===== src/rtl/hfsm_pkg.sv =====
// ---------------------------------------------------------------------------
// hfsm_pkg
// Shared definitions for the multi-image averaging sequencer:
//   - seq_state_e    : sequencer FSM states (IDLE, RUN, DONE)
//   - DEF_*          : default image geometry and image count
//   - pix_aw_calc()  : smallest address width that covers a given pixel count
// ---------------------------------------------------------------------------
package hfsm_pkg;

    typedef enum logic [1:0] {
        IDLE = 2'd0,
        RUN  = 2'd1,
        DONE = 2'd2
    } seq_state_e;

    localparam int DEF_HIM_LEN           = 520;
    localparam int DEF_HIM_WID           = 520;
    localparam int DEF_LOG2_NO_OF_IMAGES = 4;
    localparam int DEF_NO_OF_IMAGES      = 16;

    // Minimum width w (at least 1) such that 2**w >= n_pix.
    function automatic int pix_aw_calc(input int n_pix);
        int w;
        w = 1;
        while ((w < 31) && ((1 << w) < n_pix)) begin
            w = w + 1;
        end
        return w;
    endfunction

endpackage : hfsm_pkg


===== src/rtl/hraster_counter.sv =====
// ---------------------------------------------------------------------------
// hraster_counter
// Raster position tracker for one image: column, row and linear pixel address.
// Advances by one pixel on each step; wraps to (0,0) after the last pixel.
//
// Ports:
//   clk      in   clock
//   rst_n    in   asynchronous active-low reset (clears all counters)
//   step     in   pixel accepted this cycle: advance position
//   clear    in   synchronous return to (0,0), takes priority over step
//   col      out  current column
//   row      out  current row
//   pix_addr out  current linear address (row*HIM_WID + col)
//   sof      out  position is (0,0)         (unqualified)
//   eof      out  position is the last pixel (unqualified)
// ---------------------------------------------------------------------------
module hraster_counter
    import hfsm_pkg::*;
#(
    parameter int HIM_LEN = DEF_HIM_LEN,
    parameter int HIM_WID = DEF_HIM_WID,
    parameter int PIX_AW  = pix_aw_calc(DEF_HIM_LEN * DEF_HIM_WID)
) (
    input  logic              clk,
    input  logic              rst_n,
    input  logic              step,
    input  logic              clear,
    output logic [15:0]       col,
    output logic [15:0]       row,
    output logic [PIX_AW-1:0] pix_addr,
    output logic              sof,
    output logic              eof
);

    localparam logic [15:0]       COL_LAST = 16'(HIM_WID - 1);
    localparam logic [15:0]       ROW_LAST = 16'(HIM_LEN - 1);
    localparam logic [15:0]       CNT_ONE  = 16'd1;
    localparam logic [PIX_AW-1:0] ADDR_ONE = PIX_AW'(1);

    logic [15:0]       col_reg,  col_next;
    logic [15:0]       row_reg,  row_next;
    logic [PIX_AW-1:0] addr_reg, addr_next;
    logic              col_last;

    assign col_last = (col_reg == COL_LAST);
    assign eof      = col_last && (row_reg == ROW_LAST);
    assign sof      = (col_reg == 16'd0) && (row_reg == 16'd0);

    always_comb begin
        col_next  = col_reg;
        row_next  = row_reg;
        addr_next = addr_reg;
        if (clear) begin
            col_next  = '0;
            row_next  = '0;
            addr_next = '0;
        end else if (step) begin
            if (eof) begin
                // Image complete: next accepted pixel starts a fresh image.
                col_next  = '0;
                row_next  = '0;
                addr_next = '0;
            end else if (col_last) begin
                col_next  = '0;
                row_next  = row_reg + CNT_ONE;
                addr_next = addr_reg + ADDR_ONE;
            end else begin
                col_next  = col_reg + CNT_ONE;
                addr_next = addr_reg + ADDR_ONE;
            end
        end
    end

    always_ff @(posedge clk or negedge rst_n) begin
        if (!rst_n) begin
            col_reg  <= '0;
            row_reg  <= '0;
            addr_reg <= '0;
        end else begin
            col_reg  <= col_next;
            row_reg  <= row_next;
            addr_reg <= addr_next;
        end
    end

    assign col      = col_reg;
    assign row      = row_reg;
    assign pix_addr = addr_reg;

endmodule : hraster_counter


===== src/rtl/hframe_sequencer.sv =====
// ---------------------------------------------------------------------------
// hframe_sequencer
// Handshake-driven sequencer for the multi-image averaging pipeline. Counts
// accepted source pixels through NO_OF_IMAGES images and drives the
// accumulator controls (first-image write, accumulate, last-image emit).
// During the last image, acceptance is gated by downstream readiness.
//
// Ports:
//   hclk      in   clock
//   hres      in   asynchronous active-low reset
//   start     in   run request, only looked at in IDLE
//   abort     in   abandon the current run (RUN only)
//   in_valid  in   source pixel valid
//   in_ready  out  sequencer can accept a pixel (combinational)
//   out_ready in   downstream can take an averaged pixel
//   acc_en    out  pixel accepted this cycle
//   acc_first out  current image is image 0 (write, do not add)
//   acc_last  out  current image is the last one (emit average)
//   pix_addr  out  linear address of the pixel being accepted
//   col, row  out  raster position of the pixel being accepted
//   hstate    out  current image index
//   sof, eof  out  accepted pixel is first / last pixel of an image
//   busy      out  sequencer is in RUN
//   done      out  one-cycle pulse after the final pixel of a run
// ---------------------------------------------------------------------------
module hframe_sequencer
    import hfsm_pkg::*;
#(
    parameter int HIM_LEN           = DEF_HIM_LEN,
    parameter int HIM_WID           = DEF_HIM_WID,
    parameter int LOG2_NO_OF_IMAGES = DEF_LOG2_NO_OF_IMAGES,
    parameter int NO_OF_IMAGES      = DEF_NO_OF_IMAGES,
    parameter int PIX_AW            = pix_aw_calc(HIM_LEN * HIM_WID)
) (
    input  logic                         hclk,
    input  logic                         hres,
    input  logic                         start,
    input  logic                         abort,
    input  logic                         in_valid,
    output logic                         in_ready,
    input  logic                         out_ready,
    output logic                         acc_en,
    output logic                         acc_first,
    output logic                         acc_last,
    output logic [PIX_AW-1:0]            pix_addr,
    output logic [15:0]                  col,
    output logic [15:0]                  row,
    output logic [LOG2_NO_OF_IMAGES-1:0] hstate,
    output logic                         sof,
    output logic                         eof,
    output logic                         busy,
    output logic                         done
);

    localparam logic [LOG2_NO_OF_IMAGES-1:0] IMG_LAST = LOG2_NO_OF_IMAGES'(NO_OF_IMAGES - 1);
    localparam logic [LOG2_NO_OF_IMAGES-1:0] IMG_ONE  = LOG2_NO_OF_IMAGES'(1);

    seq_state_e                   state_reg, state_next;
    logic [LOG2_NO_OF_IMAGES-1:0] hstate_reg, hstate_next;

    logic is_run;
    logic raster_clear;
    logic raster_sof;
    logic raster_eof;

    assign is_run = (state_reg == RUN);

    // Image-role flags are only meaningful while a run is in progress.
    assign acc_first = is_run && (hstate_reg == '0);
    assign acc_last  = is_run && (hstate_reg == IMG_LAST);

    // Backpressure only applies in the last image, where each accepted pixel
    // produces an averaged output that downstream must be able to take.
    assign in_ready = is_run && !abort && (!acc_last || out_ready);
    assign acc_en   = in_valid && in_ready;

    assign sof    = acc_en && raster_sof;
    assign eof    = acc_en && raster_eof;
    assign hstate = hstate_reg;

    hraster_counter #(
        .HIM_LEN (HIM_LEN),
        .HIM_WID (HIM_WID),
        .PIX_AW  (PIX_AW)
    ) u_raster (
        .clk      (hclk),
        .rst_n    (hres),
        .step     (acc_en),
        .clear    (raster_clear),
        .col      (col),
        .row      (row),
        .pix_addr (pix_addr),
        .sof      (raster_sof),
        .eof      (raster_eof)
    );

    always_comb begin
        state_next   = state_reg;
        hstate_next  = hstate_reg;
        raster_clear = 1'b0;
        busy         = 1'b0;
        done         = 1'b0;
        case (state_reg)
            IDLE: begin
                // Counters are guaranteed zero here: runs end either on the
                // final eof wrap or via abort, both of which clear them.
                if (start) begin
                    state_next = RUN;
                end
            end
            RUN: begin
                busy = 1'b1;
                if (abort) begin
                    state_next   = IDLE;
                    hstate_next  = '0;
                    raster_clear = 1'b1;
                end else if (acc_en && raster_eof) begin
                    if (hstate_reg == IMG_LAST) begin
                        hstate_next = '0;
                        state_next  = DONE;
                    end else begin
                        hstate_next = hstate_reg + IMG_ONE;
                    end
                end
            end
            DONE: begin
                done       = 1'b1;
                state_next = IDLE;
            end
            default: begin
                state_next = IDLE;
            end
        endcase
    end

    always_ff @(posedge hclk or negedge hres) begin
        if (!hres) begin
            state_reg  <= IDLE;
            hstate_reg <= '0;
        end else begin
            state_reg  <= state_next;
            hstate_reg <= hstate_next;
        end
    end

endmodule : hframe_sequencer


===== config.mk =====
export PLATFORM = ihp-sg13g2
export DESIGN_NAME = hframe_sequencer
export DESIGN_NICKNAME = d
export VERILOG_FILES = /design/src/rtl/hfsm_pkg.sv /design/src/rtl/hraster_counter.sv /design/src/rtl/hframe_sequencer.sv
export SDC_FILE = /design/constraint.sdc
export NUM_CORES = 1
export LEC_CHECK = 0
export ABC_AREA = 1
export BUFFER_PORTS_ARGS = -buffer_cell sg13g2_buf_2
export CAP_MARGIN = 25
export CORE_ASPECT_RATIO = 0.5
export CORE_MARGIN = 22
export CORE_UTILIZATION = 59
export DETAILED_ROUTE_END_ITERATION = 8
export PLACE_DENSITY = 0.9
export SKIP_CTS_REPAIR_TIMING = 1
export SLEW_MARGIN = 20
export SYNTH_ARGS = -nofsm -noshare
export SYNTH_HDL_FRONTEND = slang
export SYNTH_SLANG_ARGS = --single-unit

===== constraint.sdc =====
create_clock -name hclk -period 3.4 [get_ports hclk]
set_input_delay 0.17 -clock hclk [delete_from_list [all_inputs] [get_ports hclk]]
set_output_delay 0.17 -clock hclk [all_outputs]
set_load 0.005 [all_outputs]

# Word-level counts from Yosys, hierarchy flattened
# Index checks and enable logic that the tools add are counted.
# Widths: inputs -> output; s select.
# word_totals
ff_bits	57
inputBits	6
output_inout_bits	63
# op_classes
add_sub_neg	4
n_eq_ne	8
n_mux	23
n_reduce_logical	22
# ops
op	count
$mux 16	8
$mux 19	3
$add 16x1->16 const B	2
$eq 16x10->1 const B	2
$logic_not 16->1	2
$add 19x1->19 const B	1
$mux 4	3
$logic_and 1x1->1	9
$mux 2	4
$add 4x1->4 const B	1
$eq 4x4->1 const B	1
$logic_not 4->1	1
$mux 1	4
$pmux 2 s2	1
$reduce_and 2->1	2
$reduce_bool 2->1	2
$ne 3x2->1 const B	1
$ne 3x3->1 const B	1
$reduce_and 3->1	1
$reduce_bool 3->1	1
$eq 2x1->1 const B	1
$eq 2x2->1 const B	1
$logic_not 1->1	2
$logic_not 2->1	1
2 further kinds	2

# Longest topological paths before layout
# Gate-level depths: netlist of run 1.
# logic_depth
word_depth	10
depth_mapped	14

# Modules after synthesis
# A second synthesis of run 1 with hierarchy kept.
# unflattened
cells_unflattened	377
hier_area_um2	5399.7
# modules_own_cells
mod	instances	cells_per_inst	area_each_um2	seq_area_each_um2
hraster_counter	1	317	4679.3	2498.4
hframe_sequencer	1	60	720.3	293.9

# Least setup slack after synthesis of run 1
# OpenSTA, ideal clock, no wires.
# synth_path
kind	register to register
from	register u_raster.addr_reg[1], in the netlist u_raster.pix_addr[1]
to	register u_raster.addr_reg[18], in the netlist u_raster.pix_addr[18]
arrival_ps	1175
slack_ps	2105
stages_incl_launch_ff	11
path_buffers	0
period_less_slack_ps	1295
cell_sequence	dfrbpq_1 > nand2_2 > nor2b_2 > nand4_1 > nor3_2 > nand4_1 > nor3_2 > nand3_1 > nand2_1 > nand2_1 > nor2b_1
# synth_between
elab_chain_len	4
# synth_rtl
item	line	text
from (decl)	hraster_counter.sv:42	logic [PIX_AW-1:0] addr_reg, addr_next;
from (signal assigned)	hraster_counter.sv:82	addr_reg <= addr_next;
$add 19x1->19	hraster_counter.sv:66, hraster_counter.sv:69	
$mux 19	hraster_counter.sv:58	if (eof) begin
$mux 19	hraster_counter.sv:57	end else if (step) begin
$mux 19	hraster_counter.sv:53	if (clear) begin
# Every way passes these cells. The select of a mux whose other input is x is not followed.
# A chain may end at the register's enable or synchronous reset.

# Worst setup path in the final report of run 1
# layout_path
from	register state_reg[0]
to	register u_raster.addr_reg[9], in the netlist u_raster.pix_addr[9]
# layout_between
elab_chain_len	7
# layout_rtl
item	line	text
from (decl)	hframe_sequencer.sv:58	seq_state_e state_reg, state_next;
from (signal assigned)	hframe_sequencer.sv:141	state_reg <= state_next;
$eq 2x1->1 *	hframe_sequencer.sv:66, hframe_sequencer.sv:103	
$logic_and 1x1->1	hframe_sequencer.sv:70	assign acc_last = is_run && (hstate_reg == IMG_LAST);
$logic_not 1->1	hframe_sequencer.sv:74	assign in_ready = is_run && !abort && (!acc_last || out_ready);
$logic_or 1x1->1	hframe_sequencer.sv:74	
$logic_and 1x1->1	hframe_sequencer.sv:74	
$logic_and 1x1->1	hframe_sequencer.sv:75	assign acc_en = in_valid && in_ready;
$reduce_bool 2->1 (no line)	n/a	
# Mark *: on every way between the ends. The rest lies on a longest branch, timed or not.

==> flow_summary.yaml, run 1 <==
routing:
  ant_nets: 0
  wl_per_cell_um: 23.2
  drt_pass1_iterations: 4
  drt_drc_violations_left: 0
  drt-initial-drc-count: 181
  wl_mm: 11.1
  vias: 2858
  viasPerCell: 5.99
clock_network:
  cts_buffers: 17
  root_buffer: "buf_4"
  tritoncts: "done"
  insertion_delay_ps: 330
  clkSlewWorstSetupHoldPaths_ps: 30
  cts_sinks: 57
  h-tree-depth: 4
  cts.path.max_buffers: 2
sta:
  rsz0062_at_grt: "no"
  finalCriticalPeriod_ps: 1850
  relSlewSlack_pct: 87.6
  fin_setup_tns_ps: 0
  maxSlewViolCount: 0
  clock-skew-final_ps: 3.95
  max_freq_mhz: 541
  fin_crit_sh_pct: 54.4
  drv_fanout: 1
  hold_violations: 0
  worstMarginPinSlew_ps: 311
  whs_ps: 18.8
  setup_violations: 0
worst_setup_path:
  worstSetupPathType: "reg -> reg"
  worstPathCellList: "inv_1 -> nor2_2 -> inv_2 -> nor2_2 -> nand3_1 -> nand2_2 -> buf_1 -> buf_1 -> buf_1 -> nand3_1 -> inv_1 -> nor2_1 -> nor3_1"
  cp_slowest_cell: "nand3_1"
  arrival_ps: 2040
  cpPeakStageDelay_ps: 290
  worst_ep_required_time_ps: 3590
  crit_path_start_kind: "flip-flop"
  rr_startpoint: "state_reg[0]$_DFFE_PN0P_"
  regToRegSetupSlack_ps: 1550
  crit_start: "state_reg[0]$_DFFE_PN0P_"
  setup.worst_path.end_class: "flip-flop"
  cpMostUsedCell: "buf_1"
  worst-path-max-fanout: 7
placed_design:
  dp_cells: 453
  gp_congestion: 0.508
  dp_hpwl_mm: 8.65
  place.port_buffers: 68
logic_synthesis:
  ys_warn_count: 1
  netlist_instances: 373
  synth_fp_nets: 379
  syn_area_per_cell_um2: 14.6
  yosysUniqueCellTypes: 29
  ys.flop_type: "dfrbpq_1"
  yosys_register_bits: 57
  synth_area_um2: 5440
  yosysSeqAreaShare_pct: 51.4
finish:
  fin_cells: 477
  num-nets-final: 478
  area_growth_pct: 20.4
  largest_reg_flops: 19
  n_antenna_cell: 0
  layout_common_cells: "68 x buf_2, 67 x inv_1, 57 x dfrbpq_1, 42 x nand2_1, 41 x nor2_1"
  fill_cells: 381
  drive_gt1_share_pct: 21.8
  layout_commonest_cell: "buf_2"
floorplan:
  floorplan.initialDensity_pct: 62.5
  rows: 17
  fp.dieW_um: 180
  coreArea_um2: 8700
  die_area_um2: 20100
  die_h_um: 112
  tap_cells: 0
  boundaryPins: 69
power_and_ir_drop:
  power_leakage_nw: 177
  peakVddDrop_uv: 3630
  combPwrFrac_pct: 10.8
  internal_power_w: 0.00142
  seq_power_share_pct: 57.7
  p_sw_share_pct: 19.5
  clockPowerShare_pct: 31.5
  p_switching_w: 0.000346
  powerDensity_nw_per_um2: 270
hold_path:
  hp-start: "start"
  min_path_type: "in -> reg"
grt:
  overflow: 0
  grt_first_pass_wirelength_mm: 17.7
  track_usage_pct: 7.77
  antenna_found_initial: 0
  grt_max_degree: 17
  grt_pass1_vias: 2854
status:
  outcome: "finished, violations left"
  violations: "max-fanout violations"
job:
  drv_cap: 0
## cells in the mapped netlist (all sizes together) (3+ instances only)
| cell | n | area [um^2] |
|---|---|---|
| inv | 65 | 367 |
| dfrbpq | 57 | 2790 |
| nor2 | 48 | 374 |
| nand2 | 44 | 327 |
| o21ai | 32 | 290 |
| nand3 | 29 | 263 |
| nor3 | 27 | 267 |
| a21oi | 17 | 160 |
| nand4 | 16 | 174 |
| buf | 7 | 74.4 |
| nor4 | 6 | 65.3 |
| nor2b | 5 | 49.0 |
| and3 | 4 | 50.8 |
| nand2b | 4 | 36.3 |
| nand3b | 3 | 38.1 |
| xnor2 | 3 | 43.5 |
## logic make-up after synthesis
kind of cell,share of synthesized area [%]
simple gates,30.6
buf+inv,8.11
xor+xnor,0.801
flops,51.4
compound gates,9.17
## critical path, delay by kind of cell (launching register included)
| kind | cells | cell delay (ps) |
|---|---|---|
| simple gates | 7 | 810 |
| buf+inv | 6 | 730 |
| flops | 1 | 180 |
## power groups by stage
stage	sequential, W	clock [W]	combinational, W
after floorplan	0.00103	0	0.000102
after global placement	0.00103	0	0.000189
after detailed placement	0.00103	0	0.000193
after CTS	0.00102	0.000569	0.000195
after global routing	0.00103	0.000597	0.000219
final	0.00102	0.000558	0.000191
## path summary, 6_finish.rpt
kind | to | cells past startpoint
min | state_reg[0]$_DFFE_PN0P_ | 3
max in group asynchronous | u_raster.pix_addr[11]$_DFFE_PN0P_ | 5
max | u_raster.pix_addr[9]$_DFFE_PN0P_ | 13
min reg2reg | u_raster.pix_addr[11]$_DFFE_PN0P_ | 2
max reg2reg | u_raster.pix_addr[9]$_DFFE_PN0P_ | 13
min in group asynchronous | u_raster.col[13]$_DFFE_PN0P_ | 1
## layout make-up
class                      instances  area, um^2  share of cell area, %
clock buffer                      17         392                   5.99
clock inverter                     7        38.1                  0.582
inverter                          65         367                   5.60
multi-input combinational        244        2200                   33.7
sequential                        57        2790                   42.6
timing repair buffer              87         755                   11.5
## metrics by stage
stage	power (W)	worst slack, ps	utilization (%)	area [um^2]
final	0.00177	1550	75.3	6550
after global routing	0.00184	1360	75.3	6550
after CTS	0.00179	1570	75.3	6550
after detailed placement	0.00122	1580	70.3	6120
after global placement	0.00122	1660	70.3	6120
after floorplan	0.00113	2110	-	5440
## routing by layer
metal	global-route usage, %	vias to the layer above	wire length, um
Metal1	-	1481	-
Metal2	19.9	1290	5820
Metal3	12.1	78	4760
Metal4	0	9	399
Metal5	0	-	98
No activity file was read; power rests on OpenSTA's default activity.
==> run 2: changes to the inputs <==
- CORE_UTILIZATION: 59 -> 50
- PLACE_DENSITY: 0.9 -> 0.81
- clock period: 3.4 -> 1.7 ns (I/O delays scaled with it)
==> run 2 against run 1 <==
  * The run still ends with max-fanout violations unresolved
  * Combinational power increased by 110%
  * Worst hold slack improved by 26 ps
  * Cell count increased by 0.84%
==> flow_summary.yaml, run 2 (synthesized netlist as in run 1, its figures left out) <==
finish:
  n_antenna_cell: 0
  largest_reg_flops: 19
  num-nets-final: 482
  fin_cells: 481
  layout_common_cells: "70 x buf_2, 66 x inv_1, 57 x dfrbpq_1, 41 x nand2_1, 39 x nor2_1"
  fin_util_pct: 65.9
  area_growth_pct: 28.3
  layout_commonest_cell: "buf_2"
  final_cell_area_um2: 6970
  drive_gt1_share_pct: 23.3
placed_design:
  gp_congestion: 0.504
  dp_cells: 456
  dp_hpwl_mm: 8.74
  postPlaceCellArea_um2: 6140
  place.port_buffers: 68
sta:
  fin_crit_sh_pct: 92.3
  setup_violations: 0
  hold_violations: 0
  max_freq_mhz: 637
  finalCriticalPeriod_ps: 1570
  maxSlewViolCount: 0
  clock-skew-final_ps: 5.32
  worstMarginPinSlew_ps: 300
  drv_fanout: 1
  fin_setup_tns_ps: 0
  relSlewSlack_pct: 88.0
routing:
  drt-initial-drc-count: 125
  wl_per_cell_um: 23.7
  drt_pass1_iterations: 4
  vias: 2870
  wl_mm: 11.4
  ant_nets: 0
  viasPerCell: 5.97
  drt_drc_violations_left: 0
floorplan:
  rows: 19
  die_h_um: 118
  coreArea_um2: 10600
  boundaryPins: 69
  die_area_um2: 22500
  fp.dieW_um: 191
  tap_cells: 0
  floorplan.initialDensity_pct: 51.4
clock_network:
  clkSlewWorstSetupHoldPaths_ps: 30
  cts_buffers: 17
  cts.path.max_buffers: 2
  tritoncts: "done"
  insertion_delay_ps: 290
  h-tree-depth: 4
  root_buffer: "buf_8"
  cts_sinks: 57
worst_setup_path:
  setup.worst_path.end_class: "output pin"
  rr_startpoint: "state_reg[0]$_DFFE_PN0P_"
  crit_start: "u_raster.col[0]$_DFFE_PN0P_"
  worst-path-max-fanout: 5
  worstSetupPathType: "reg -> out"
  crit_path_start_kind: "flip-flop"
  worst_ep_required_time_ps: 1620
  arrival_ps: 1480
power_and_ir_drop:
  powerDensity_nw_per_um2: 628
  power_w: 0.00438
  power_leakage_nw: 274
  peakVddDrop_uv: 17500
status:
  outcome: "finished, violations left"
  violations: "max-fanout violations"
grt:
  grt_pass1_vias: 2944
  antenna_found_initial: 0
  overflow: 0
  grt_max_degree: 17
  track_usage_pct: 6.96
  grt_first_pass_wirelength_mm: 18.1
job:
  drv_cap: 0
hold_path:
  min_path_type: "in -> reg"
  hp-start: "abort"
## run 2: changes by cell type in the layout (fill, tap and decap cells not counted), sizes merged
cell         previous run  this run
buf                   104       107
dlygate4sd3             0         1
## run 2: critical path: stages (launching register included)
cell	delay (ps)
dfrbpq_1	220
nand3_1	220
nor3_2	140
nand2_2	70
inv_1	70
nand4_1	180
nor2_2	110
buf_1	100
buf_2	90
## run 2: final cells by class
| type | instances | area, um^2 |
|---|---|---|
| fill | 528 | 3610 |
| timing repair buffer | 91 | 797 |
| sequential | 57 | 2790 |
| multi-input combinational | 244 | 2230 |
| clock inverter | 7 | 38.1 |
| clock buffer | 17 | 749 |
| inverter | 65 | 368 |
## run 2: metal layers
layer   track usage [%]  wire [um]
Metal4                0        366
Metal5                0          0
Metal2             17.0       5840
Metal3             11.5       5210
## run 2: worst paths after layout
path	to	slack [ps]	cells after the start
setup reg to reg	u_raster.col[13]$_DFFE_PN0P_	160	14
max in group asynchronous	u_raster.pix_addr[11]$_DFFE_PN0P_	1140	3
min in group asynchronous	u_raster.row[9]$_DFFE_PN0P_	50	1
setup / recovery	eof	130	8
hold reg to reg	u_raster.pix_addr[11]$_DFFE_PN0P_	320	2
hold / removal	hstate[2]$_DFFE_PN0P_	40	4
## run 2: stage by stage
step                      hold WS [ps]  worst slack, ps
after floorplan                    182              405
after global routing              42.8            -5.97
final                             44.6              130
after CTS                        -36.8              104
after global placement             265              184
after detailed placement           273              101
## run 2: power breakdown
group	internal, W	total (W)	switching, W
Clock	0.00142	0.00193	0.000518
Combinational	0.000159	0.000399	0.000240
Sequential	0.00198	0.00205	0.0000707
